$ cat src/rtl/p_mul_ctrl.sv
`timescale 1ns/1ps
// p_mul_ctrl: round-robin sequencer sharing one packed multiplier between two requesters.
// Latency: accept to response N+1 cycles (N = lane width + 1); 1 cycle for an op rejected by P_MUL_CTRL_PW_CHECK_EN.
// Backpressure: one op in flight, both reqN_ready low outside IDLE; the response is held until rspN_ready.
module p_mul_ctrl #(
  parameter int RR_INIT = 0
) (
  input  logic        clock,
  input  logic        resetn,

  input  logic        req0_valid,
  output logic        req0_ready,
  input  logic [7:0]  req0_op,
  input  logic [31:0] req0_crs1,
  input  logic [31:0] req0_crs2,

  input  logic        req1_valid,
  output logic        req1_ready,
  input  logic [7:0]  req1_op,
  input  logic [31:0] req1_crs1,
  input  logic [31:0] req1_crs2,

  output logic        rsp0_valid,
  input  logic        rsp0_ready,
  output logic        rsp1_valid,
  input  logic        rsp1_ready,
  output logic [31:0] rsp_result,
  output logic        rsp_error,

  output logic        mul_valid,
  input  logic        mul_ready,
  output logic        mul_l,
  output logic        mul_h,
  output logic        clmul,
  output logic [4:0]  mul_pw,
  output logic [31:0] mul_crs1,
  output logic [31:0] mul_crs2,
  input  logic [31:0] mul_result
);

  typedef struct packed {
    logic [4:0] pw;
    logic       clmul;
    logic       mul_h;
    logic       mul_l;
  } op_t;

  typedef enum logic [1:0] {
    IDLE = 2'd0,
    BUSY = 2'd1,
    RESP = 2'd2
  } state_t;

  localparam logic RR_INIT_PORT = (RR_INIT != 0);

  state_t      state_q, state_d;
  logic        ptr_q;
  logic        gnt_q;
  op_t         op_q;
  logic [31:0] crs1_q, crs2_q;
  logic [31:0] result_q;

  logic        win;
  logic        accept;
  op_t         win_op;
  logic [31:0] win_crs1, win_crs2;
  logic        op_bad;
  logic        rsp_done;

  // Grant only in IDLE; on contention the priority pointer picks the winner.
  always_comb begin
    win        = 1'b0;
    req0_ready = 1'b0;
    req1_ready = 1'b0;
    if (state_q == IDLE) begin
      if (req0_valid && req1_valid) begin
        win = ptr_q;
      end else begin
        win = req1_valid;
      end
      req0_ready = req0_valid && !win;
      req1_ready = req1_valid &&  win;
    end
  end

  assign accept   = req0_ready | req1_ready;
  assign win_op   = win ? op_t'(req1_op) : op_t'(req0_op);
  assign win_crs1 = win ? req1_crs1 : req0_crs1;
  assign win_crs2 = win ? req1_crs2 : req0_crs2;

`ifdef P_MUL_CTRL_PW_CHECK_EN
  // Legal widths are a single one of pw[3:0]; pw[4] is reserved.
  assign op_bad = !($onehot(win_op.pw[3:0]) && !win_op.pw[4]);
`else
  assign op_bad = 1'b0;
`endif

  assign rsp_done = (state_q == RESP) && (gnt_q ? rsp1_ready : rsp0_ready);

  always_comb begin
    state_d = state_q;
    case (state_q)
      IDLE: begin
        if (accept) begin
          state_d = op_bad ? RESP : BUSY;
        end
      end
      BUSY: begin
        if (mul_ready) begin
          state_d = RESP;
        end
      end
      RESP: begin
        if (rsp_done) begin
          state_d = IDLE;
        end
      end
      default: state_d = IDLE;
    endcase
  end

  always_ff @(posedge clock or negedge resetn) begin
    if (!resetn) begin
      state_q  <= IDLE;
      ptr_q    <= RR_INIT_PORT;
      gnt_q    <= 1'b0;
      op_q     <= '0;
      crs1_q   <= '0;
      crs2_q   <= '0;
      result_q <= '0;
    end else begin
      state_q <= state_d;
      if (accept) begin
        ptr_q  <= !win;
        gnt_q  <= win;
        op_q   <= win_op;
        crs1_q <= win_crs1;
        crs2_q <= win_crs2;
      end
      if (accept && op_bad) begin
        result_q <= '0;
      end else if (mul_valid && mul_ready) begin
        result_q <= mul_result;
      end
    end
  end

`ifdef P_MUL_CTRL_PW_CHECK_EN
  logic error_q;

  always_ff @(posedge clock or negedge resetn) begin
    if (!resetn) begin
      error_q <= 1'b0;
    end else if (accept) begin
      error_q <= op_bad;
    end
  end

  assign rsp_error = error_q;
`else
  assign rsp_error = 1'b0;
`endif

  // Valid is decoded straight from the state register so reset drops it at once.
  assign mul_valid  = (state_q == BUSY);
  assign rsp0_valid = (state_q == RESP) && !gnt_q;
  assign rsp1_valid = (state_q == RESP) &&  gnt_q;
  assign rsp_result = result_q;

  assign mul_l    = op_q.mul_l;
  assign mul_h    = op_q.mul_h;
  assign clmul    = op_q.clmul;
  assign mul_pw   = op_q.pw;
  assign mul_crs1 = crs1_q;
  assign mul_crs2 = crs2_q;

endmodule

$ cat config.mk
export PLATFORM = asap7
export DESIGN_NAME = p_mul_ctrl
export DESIGN_NICKNAME = d
export VERILOG_FILES = /design/src/rtl/p_mul_ctrl.sv
export SDC_FILE = /design/constraint.sdc
export NUM_CORES = 1
export LEC_CHECK = 0
export BUFFER_PORTS_ARGS = -buffer_cell BUFx3_ASAP7_75t_R
export CAP_MARGIN = 10
export CELL_PAD_IN_SITES_DETAIL_PLACEMENT = 1
export CELL_PAD_IN_SITES_GLOBAL_PLACEMENT = 1
export CORE_UTILIZATION = 36
export CORNER = BC
export CTS_CLUSTER_SIZE = 16
export DETAILED_ROUTE_END_ITERATION = 16
export GPL_TIMING_DRIVEN = 0
export HOLD_SLACK_MARGIN = 6.0
export MAX_ROUTING_LAYER = M5
export PLACE_DENSITY = 0.81
export RECOVER_POWER = 100
export SLEW_MARGIN = 40
export SYNTH_ARGS = -nofsm -noshare
export SYNTH_HDL_FRONTEND = slang
export SYNTH_SLANG_ARGS = --single-unit
$ cat constraint.sdc
# times in ps, capacitances in fF
create_clock -name clock -period 230 [get_ports clock]
set_input_delay 34.5 -clock clock [delete_from_list [all_inputs] [get_ports clock]]
set_output_delay 34.5 -clock clock [all_outputs]
set_load 2 [all_outputs]
==> results by group, run 1 <==
Yosys
  • Primary FF master, synth: DFFASRHQNx1
  • Post-synthesis cell area: 69.7 µm²
  • Synth cell count leaders: INVx1, DFFASRHQNx1, AO222x2, AO21x1, AND4x1
  • Syn Inst Count: 410
  • Seq/Total Area, Yosys: 0.587
  • Most common cell in the netlist: INVx1
  • Synth warnings: 1
  • Largest cells by area after synthesis: DFFASRHQNx1, AO222x2, INVx1
  • Synth async-reset ratio: 1.00
  • Cell taking the most area after synthesis: DFFASRHQNx1
  • Syn_area_per_cell: 0.170 µm²
  • Count of unique library cells instantiated by Yosys: 19
  • Number of synthesized register bits: 108
  • Top-area cell type share of the netlist area: 0.587

Routing
  • Highest routed layer: M5
  • M2 WL: 823 µm
  • Routed wire length: 2.76 mm
  • ANT nets after route: 0
  • Avg WL per Cell: 2.48 µm
  • Routed M4 length: 392 µm
  • Iter 0 DRT Violations: 198
  • Via count: 7295
  • DR DRC count: 0
  • Mean number of vias per cell: 6.55
  • First drt pass iteration count: 4
  • M3 WL: 1.35 mm

STA
  • Final period utilization: 0.971
  • Final setup violation count: 0
  • Max-slew violations: 0
  • Worst-case headroom to the max-slew limit: 0.474
  • Worst slew pin tran: 168 ps
  • Fin Setup TNS: 0 ps
  • Unrepaired setup endpoints after global routing: false
  • Worst hold slack: 10.4 ps
  • Hold Vio Cnt, Final: 0
  • Tmin final: 223 ps
  • Clk_skew: 3.77 ps
  • Fmax: 4.48 GHz
  • Final WS setup: 6.72 ps

Setup path
  • CP required: 278 ps
  • CP Cell Sequence: BUFx6f -> AND2x4 -> OA211x2 -> BUFx6f -> BUFx2 -> BUFx6f -> AO222x2 -> BUFx2
  • Crit path largest cell delay: 45 ps
  • CP delay by family, top: buffers and inverters
  • Startpoint Class: register
  • Crit path max fanout: 11
  • Endpoint class of the critical path: register
  • Data arrival, critical path: 271 ps
  • Crit Path Category: register to register
  • Combined buffer and inverter count along the critical path: 5
  • Crit path top cell by count: BUFx6f
  • Critical path's slowest cell: DFFASRHQNx1

Run status
  • Status: finished, final reports clean

Die
  • Die Area: 253 µm²
  • FP Rows: 51
  • Die height: 15.9 µm
  • Core area: 191 µm²
  • Die width: 15.9 µm
  • Ports: 293
  • Starting density of the core: 0.365

Clock tree
  • Clk buf depth: 2
  • Clk Latency, worst-skew pair: 50 ps
  • Clock Sinks: 108
  • Worst-path clk slew: 24 ps
  • Root buffer cell: BUFx4
  • CTS tree: built
  • CTS Buf Count: 9
  • H-tree depth: 3

Place
  • Port Buf Inserts: 291
  • Hpwl dp: 1.77 mm
  • Final Wtd Congestion: 0.651
  • Dpl ws: 28.1 ps

Global route
  • Overflow left after global routing: 0
  • Global Route Usage Sum: 0.168
  • Pin count of the biggest net entering global routing: 109
  • Vias in the first global route: 7349
  • Global-route wire length before repair: 4.01 mm

Finish
  • Register area: 40.9 µm²
  • Antenna fix cells: 0
  • Fill cells: 1537
  • Final #Nets: 1189
  • Fraction of layout cells with a size suffix above 1: 0.601
  • Synth-to-layout area growth: 67.2%
  • Area of the multi-input gates: 20.4 µm²

Power and ir drop
  • Maximum vdd drop: 9910 µV
  • Power per Cell Area: 36100 nW/µm²
  • Leak: 54.1 nW

Hold path
  • Worst Hold Class: primary input to register

Job
  • MaxCap Viol Count: 0
[final timing paths]
path / from / end / slack, ps / cells past startpoint
min in group asynchronous: resetn / rsp_result[16] / 20 / 3
max in group asynchronous: resetn / mul_crs2[18] / 154 / 3
min: rsp0_ready / state_q[1] / 10 / 4
min reg2reg: ptr_q / ptr_q / 45 / 1
max: state_q[1] / mul_crs2[20] / 7 / 8
max reg2reg: state_q[1] / mul_crs2[20] / 7 / 8
[state kept, by name, summed over array words and instances, names as in the netlist]
signal / count
mul_crs1: 32
mul_crs2: 32
rsp_result: 32
mul_pw: 5
state_q: 2
clmul: 1
gnt_q: 1
mul_h: 1
mul_l: 1
ptr_q: 1
[logic make-up after synthesis]
| group | share of synthesized area |
|---|---|
| AO/OA/AOI/OAI | 0.230 |
| buffers and inverters | 0.119 |
| flip-flops | 0.587 |
| other | 0.00125 |
| AND/OR/NAND/NOR | 0.0627 |
[cells in the final DEF (no fill, tap or decap)]
| master | n |
|---|---|
| INVx4 | 2 |
| BUFx6f | 9 |
| INVx5 | 1 |
| AO222x2 | 72 |
| AO21x1 | 34 |
| AND2x2 | 2 |
| AND2x4 | 1 |
| OAI21x1 | 2 |
| BUFx4 | 10 |
| BUFx12 | 1 |
| INVx1 | 108 |
| BUFx3 | 189 |
| OR3x1 | 2 |
| DFFASRHQNx1 | 108 |
| TIEHIx1 | 108 |
| AOI21x1 | 1 |
| OA211x2 | 1 |
| TIELOx1 | 1 |
| AND4x1 | 32 |
| INVx2 | 1 |
| BUFx4f | 1 |
| INVx3 | 2 |
| AND3x1 | 3 |
| BUFx2 | 316 |
| NAND2x1 | 4 |
[routing by layer]
metal | up-vias | GRT usage
M3 | 677 | 0.272
M7 | - | -
M4 | 177 | 0.0579
M6 | 0 | -
M5 | 0 | 0.0555
M1 | 2564 | -
M2 | 3877 | 0.247
[per-stage QoR]
stage	power (W)	std cells	util	cell area (µm²)
3_3_place_gp	0.00348	910	0.538	103
4_1_cts	0.00428	1106	0.615	118
5_1_grt	0.00433	1113	0.610	117
3_5_place_dp	0.00352	910	0.538	103
2_1_floorplan	0.00270	517	-	74.4
6_report	0.00421	1113	0.610	117
[worst register-to-register path: stages, from the launching register on]
cell and delay, ps:
DFFASRHQNx1 45, BUFx6f 16, AND2x4 15, OA211x2 27, BUFx6f 16, BUFx2 31, BUFx6f 25, AO222x2 34
BUFx2 14
[final cells by class]
type | count | share of cell area
buffer | 35 | 0.0276
clock buffer | 11 | 0.0105
clock inverter | 5 | 0.00363
inverter | 109 | 0.0410
multi-input combinational | 154 | 0.175
sequential | 108 | 0.351
tap | 102 | 0.0255
tie | 109 | 0.0409
timing repair buffer | 480 | 0.324
[what timing repair did]
item                                    CTS  global route
cloned                                    0             0
resized for setup                         5             1
endpoints found under the hold margin   107            20
pin swaps                                 1             0
hold buffers                            178             2
setup buffers                             4             3
endpoints found under the setup margin    3             2
[report_power, final]
| part | internal (W) | total, W | switching (W) | leakage [nW] |
|---|---|---|---|---|
| logic | 0.00132 | 0.00249 | 0.00117 | 40.5 |
| clock network | 0.000143 | 0.000388 | 0.000244 | 1.27 |
| registers | 0.00120 | 0.00132 | 0.000126 | 12.3 |
| total | 0.00267 | 0.00421 | 0.00154 | 54.1 |
No activity file was read; power rests on OpenSTA's default activity.
==> run 2, diff against run 1 <==
--- a/config.mk
+++ b/config.mk
@@ -9,6 +9,7 @@
 export CAP_MARGIN = 10
 export CELL_PAD_IN_SITES_DETAIL_PLACEMENT = 1
 export CELL_PAD_IN_SITES_GLOBAL_PLACEMENT = 1
+export CORE_ASPECT_RATIO = 1.5
 export CORE_UTILIZATION = 36
 export CORNER = BC
 export CTS_CLUSTER_SIZE = 16
==> results by group, run 2 (same netlist as run 1, synthesis figures left out) <==
Run status
  • Status: finished, final reports clean

Die
  • Ports: 293
  • Die width: 13.4 µm
  • Starting density of the core: 0.369
  • Die height: 19.0 µm
  • FP Rows: 62
  • Die Area: 254 µm²
  • Core area: 189 µm²

Setup path
  • Data arrival, critical path: 187 ps
  • Combined buffer and inverter count along the critical path: 3
  • Crit path largest cell delay: 48 ps
  • Startpoint Class: register
  • Critical path depth: 5
  • Critical path's slowest cell: DFFASRHQNx1
  • Crit path max fanout: 10
  • Crit Path Category: register to output pin
  • Endpoint class of the critical path: output pin
  • CP required: 196 ps
  • CP delay by family, top: flip-flops
  • Crit path top cell by count: BUFx6f
  • CP Cell Sequence: AND2x4 -> OA211x2 -> BUFx6f -> BUFx12f -> BUFx6f
  • Reg2Reg Depth: 7

Finish
  • Antenna fix cells: 0
  • Fraction of layout cells with a size suffix above 1: 0.600
  • Most common cell after layout, fill and taps aside: BUFx2
  • Synth-to-layout area growth: 67.2%
  • Commonest non-fill, non-tap cells in the layout: BUFx2, BUFx3, INVx1, DFFASRHQNx1, TIEHIx1
  • Design Area, Final: 117 µm²
  • Final core utilization: 0.617
  • Final #Nets: 1187
  • Final Non-Filler Cells: 1132

Place
  • Port Buf Inserts: 291
  • Final Wtd Congestion: 0.648
  • Placed cell count: 934
  • Placed cell areas: 104 µm²
  • Hpwl dp: 1.88 mm

STA
  • Worst-case headroom to the max-slew limit: 0.480
  • Hold Vio Cnt, Final: 0
  • Fmax: 4.51 GHz
  • Max-slew violations: 0
  • Clk_skew: 3.70 ps
  • Unrepaired setup endpoints after global routing: false
  • Final period utilization: 0.963
  • Fin Setup TNS: 0 ps
  • Final setup violation count: 0
  • Tmin final: 221 ps
  • Worst slew pin tran: 166 ps

Clock tree
  • Worst-path clk slew: 25 ps
  • CTS tree: built
  • Clk Latency, worst-skew pair: 49 ps
  • CTS Buf Count: 9
  • Root buffer cell: BUFx4
  • H-tree depth: 3
  • Clk buf depth: 2
  • Clock Sinks: 108

Routing
  • Routed wire length: 2.88 mm
  • Mean number of vias per cell: 6.51
  • ANT nets after route: 0
  • Avg WL per Cell: 2.54 µm
  • Iter 0 DRT Violations: 160
  • Via count: 7371
  • First drt pass iteration count: 4
  • DR DRC count: 0

Power and ir drop
  • Maximum vdd drop: 17700 µV
  • Power Total: 0.00418 W
  • Power per Cell Area: 35800 nW/µm²
  • Leak: 53.3 nW

Hold path
  • Worst Hold Class: primary input to register
  • Hold Path Stages: 3

Global route
  • Global-route wire length before repair: 4.32 mm
  • Overflow left after global routing: 0
  • Global Route Usage Sum: 0.179
  • Pin count of the biggest net entering global routing: 47
  • Vias in the first global route: 7439

Job
  • MaxCap Viol Count: 0
[run 2: cell count changes in the layout (fill, tap and decap cells not counted), sizes merged]
cell  previous run  this run
INV            114       113
BUF            526       524
[run 2: final cells by class]
class                           count  area (µm²)
Buffer                             35        2.90
Clock inverter                      4       0.292
Sequential cell                   108        40.9
Tap cell                          124        3.62
Clock buffer                       11        1.22
Timing Repair Buffer              478        37.6
Multi-Input combinational cell    154        20.4
Tie cell                          109        4.77
Inverter                          109        4.78
Fill cell                        1548        72.4
[run 2: what timing repair did]
item	4_1_cts	5_1_grt
resized for setup	7	0
hold endpoints to repair	142	0
setup buffers	4	0
endpoints found under the setup margin	3	2
pin swaps	1	1
hold buffers	181	0
[run 2: power breakdown]
| group | switching (W) | internal, W |
|---|---|---|
| Sequential | 0.000125 | 0.00120 |
| Clock | 0.000233 | 0.000139 |
| Combinational | 0.00118 | 0.00130 |
[run 2: worst paths after layout]
kind	startpoint	end	slack, ps
min in group asynchronous	resetn	mul_l	23
hold reg to reg	ptr_q	ptr_q	45
hold / removal	req1_crs2[9]	mul_crs2[9]	11
setup reg to reg	state_q[0]	mul_pw[3]	16
setup / recovery	state_q[0]	req0_ready	9
max in group asynchronous	resetn	mul_crs2[5]	27
[run 2: worst min-delay path, cell delays in order]
cell	delay, ps
BUFx3	10
AO222x2	19
BUFx2	13
[run 2: routing by layer]
| metal | vias to the layer above | routed length [µm] | global-route usage |
|---|---|---|---|
| M2 | 3965 | 852 | 0.249 |
| M6 | 0 | 0 | - |
| M7 | - | 0 | - |
| M5 | 0 | 217 | 0.0631 |
| M1 | 2559 | - | - |
| M3 | 665 | 1490 | 0.303 |
| M4 | 182 | 312 | 0.0522 |
[run 2: per-stage QoR]
stage	hold WS [ps]	setup WS (ps)
detailed placement	44.3	28.7
finish	11.2	8.51
global route	8.13	1.44
global placement	43.3	30.0
CTS	8.61	0.168
floorplan	17.6	55.6
==> run 3, diff against run 2 <==
--- a/config.mk
+++ b/config.mk
@@ -10,14 +10,14 @@
 export CELL_PAD_IN_SITES_DETAIL_PLACEMENT = 1
 export CELL_PAD_IN_SITES_GLOBAL_PLACEMENT = 1
 export CORE_ASPECT_RATIO = 1.5
-export CORE_UTILIZATION = 36
+export CORE_UTILIZATION = 25
 export CORNER = BC
 export CTS_CLUSTER_SIZE = 16
 export DETAILED_ROUTE_END_ITERATION = 16
 export GPL_TIMING_DRIVEN = 0
 export HOLD_SLACK_MARGIN = 6.0
 export MAX_ROUTING_LAYER = M5
-export PLACE_DENSITY = 0.81
+export PLACE_DENSITY = 0.6
 export RECOVER_POWER = 100
 export SLEW_MARGIN = 40
 export SYNTH_ARGS = -nofsm -noshare
==> results by group, run 3 (same netlist as run 1, synthesis figures left out) <==
Power and ir drop
  • Sw frac: 0.356
  • Int Pwr: 0.00271 W
  • Logic pwr share: 0.589
  • Power Total: 0.00422 W
  • Leak: 56.5 nW
  • P_sw: 0.00150 W
  • Maximum vdd drop: 6600 µV
  • Seq pwr share: 0.311
  • Power per Cell Area: 34600 nW/µm²
  • Clock power share: 0.100

Place
  • Dpl ws: 27.5 ps
  • Port Buf Inserts: 291
  • Placed cell areas: 105 µm²
  • Hpwl dp: 1.89 mm
  • Final Wtd Congestion: 0.611

Finish
  • Synth-to-layout area growth: 74.9%
  • Most common cell after layout, fill and taps aside: BUFx2
  • Fraction of layout cells with a size suffix above 1: 0.622
  • Fill cells: 1934
  • Antenna fix cells: 0
  • Commonest non-fill, non-tap cells in the layout: BUFx2, BUFx3, INVx1, DFFASRHQNx1, TIEHIx1
  • Design Area, Final: 122 µm²
  • Final core utilization: 0.444
  • Final #Nets: 1245

Setup path
  • Endpoint class of the critical path: register
  • CP required: 279 ps
  • Startpoint Class: register
  • Crit path max fanout: 11
  • Crit Path Category: register to register
  • Data arrival, critical path: 272 ps

STA
  • Final setup violation count: 0
  • Fmax: 4.48 GHz
  • Tmin final: 223 ps
  • Fin Setup TNS: 0 ps
  • Hold Vio Cnt, Final: 0
  • Worst-case headroom to the max-slew limit: 0.648
  • Clk_skew: 4.90 ps
  • Max-slew violations: 0
  • Final WS setup: 6.64 ps
  • Final period utilization: 0.971
  • Unrepaired setup endpoints after global routing: false
  • Worst slew pin tran: 112 ps

Die
  • Core area: 274 µm²
  • Die height: 22.5 µm
  • Die Area: 351 µm²
  • Ports: 293
  • Starting density of the core: 0.254
  • Die width: 15.6 µm
  • FP Rows: 75

Global route
  • Global Route Usage Sum: 0.119
  • Vias in the first global route: 7194
  • Overflow left after global routing: 0
  • GR Layer Usage M3: 0.178
  • Global-route wire length before repair: 3.96 mm
  • Pin count of the biggest net entering global routing: 30
  • M4 usage: 0.0534
  • M2 usage: 0.173
  • GR peak layer: M3

Run status
  • Status: finished, final reports clean

Routing
  • Via count: 7288
  • DR DRC count: 0
  • First drt pass iteration count: 4
  • Mean number of vias per cell: 5.99
  • Routed wire length: 2.72 mm
  • Avg WL per Cell: 2.24 µm
  • ANT nets after route: 0
  • Iter 0 DRT Violations: 163

Clock tree
  • Clk Latency, worst-skew pair: 53 ps
  • Worst-path clk slew: 26 ps
  • Clock Sinks: 108
  • H-tree depth: 3
  • CTS tree: built
  • CTS Buf Count: 9
  • Clk buf depth: 2
  • Root buffer cell: BUFx4

Hold path
  • Worst Hold Class: primary input to register

Job
  • MaxCap Viol Count: 0
run 3: cell types whose count changed in the layout (fill, tap and decap cells not counted):
cell     change
BUFx8        +1
BUFx12f      -1
BUFx2       +45
INVx3        -1
BUFx3       +11
BUFx6f       +2
BUFx12       +1
run 3: area by class of cell:
cell class              instances  area, µm²  area share
plain buffers                  34       2.84      0.0233
clock buffers                  12       1.56      0.0128
clock inverters                 3      0.219     0.00179
inverters                     109       4.78      0.0392
multi-input cells             154       20.4       0.167
flip-flops and latches        108       40.9       0.336
well taps                     150       4.37      0.0359
tie cells                     109       4.77      0.0391
repair buffers                537       42.0       0.345
run 3: final timing paths:
kind | startpoint | end | slack (ps) | cells after the start
setup reg to reg | state_q[1] | mul_crs1[19] | 7 | 8
hold reg to reg | ptr_q | ptr_q | 44 | 1
hold / removal | req1_crs1[25] | mul_crs1[25] | 8 | 3
max in group asynchronous | resetn | clmul | 93 | 6
setup / recovery | state_q[1] | mul_crs1[19] | 7 | 8
min in group asynchronous | resetn | rsp_result[19] | 13 | 4
run 3: routing by layer:
metal	routed length [µm]	vias to the layer above
M3	1290	561
M7	0	-
M4	345	149
M2	921	3903
M1	-	2675
M6	0	0
M5	163	0
run 3: worst max-delay path: stages (launching register included):
cell and delay, ps:
DFFASRHQNx1 45, BUFx6f 16, AND2x4 14, OA211x2 27, BUFx6f 16, BUFx2 26
BUFx2 29, AO222x2 33, BUFx2 14
run 3: repair_timing:
item                                   CTS  global route
setup endpoints to repair                3             2
pin swaps                                1             0
hold buffers                           197            37
endpoints found under the hold margin  134            37
resized for setup                        8             1
setup buffers                            5             4
run 3: per-stage QoR:
stage | instances | hold WS, ps
after floorplan | 517 | 17.6
after global placement | 958 | 43.5
after detailed placement | 961 | 43.4
after CTS | 1176 | 1.62
after global routing | 1216 | 5.30
final | 1216 | 8.28
run 3: power by group through the flow:
stage          combinational, W  clock [W]  sequential (W)
4_1_cts                 0.00261   0.000432         0.00131
5_1_grt                 0.00261   0.000451         0.00133
3_5_place_dp            0.00219          0         0.00134
6_report                0.00248   0.000421         0.00131
3_3_place_gp            0.00218          0         0.00133
2_1_floorplan           0.00137          0         0.00132
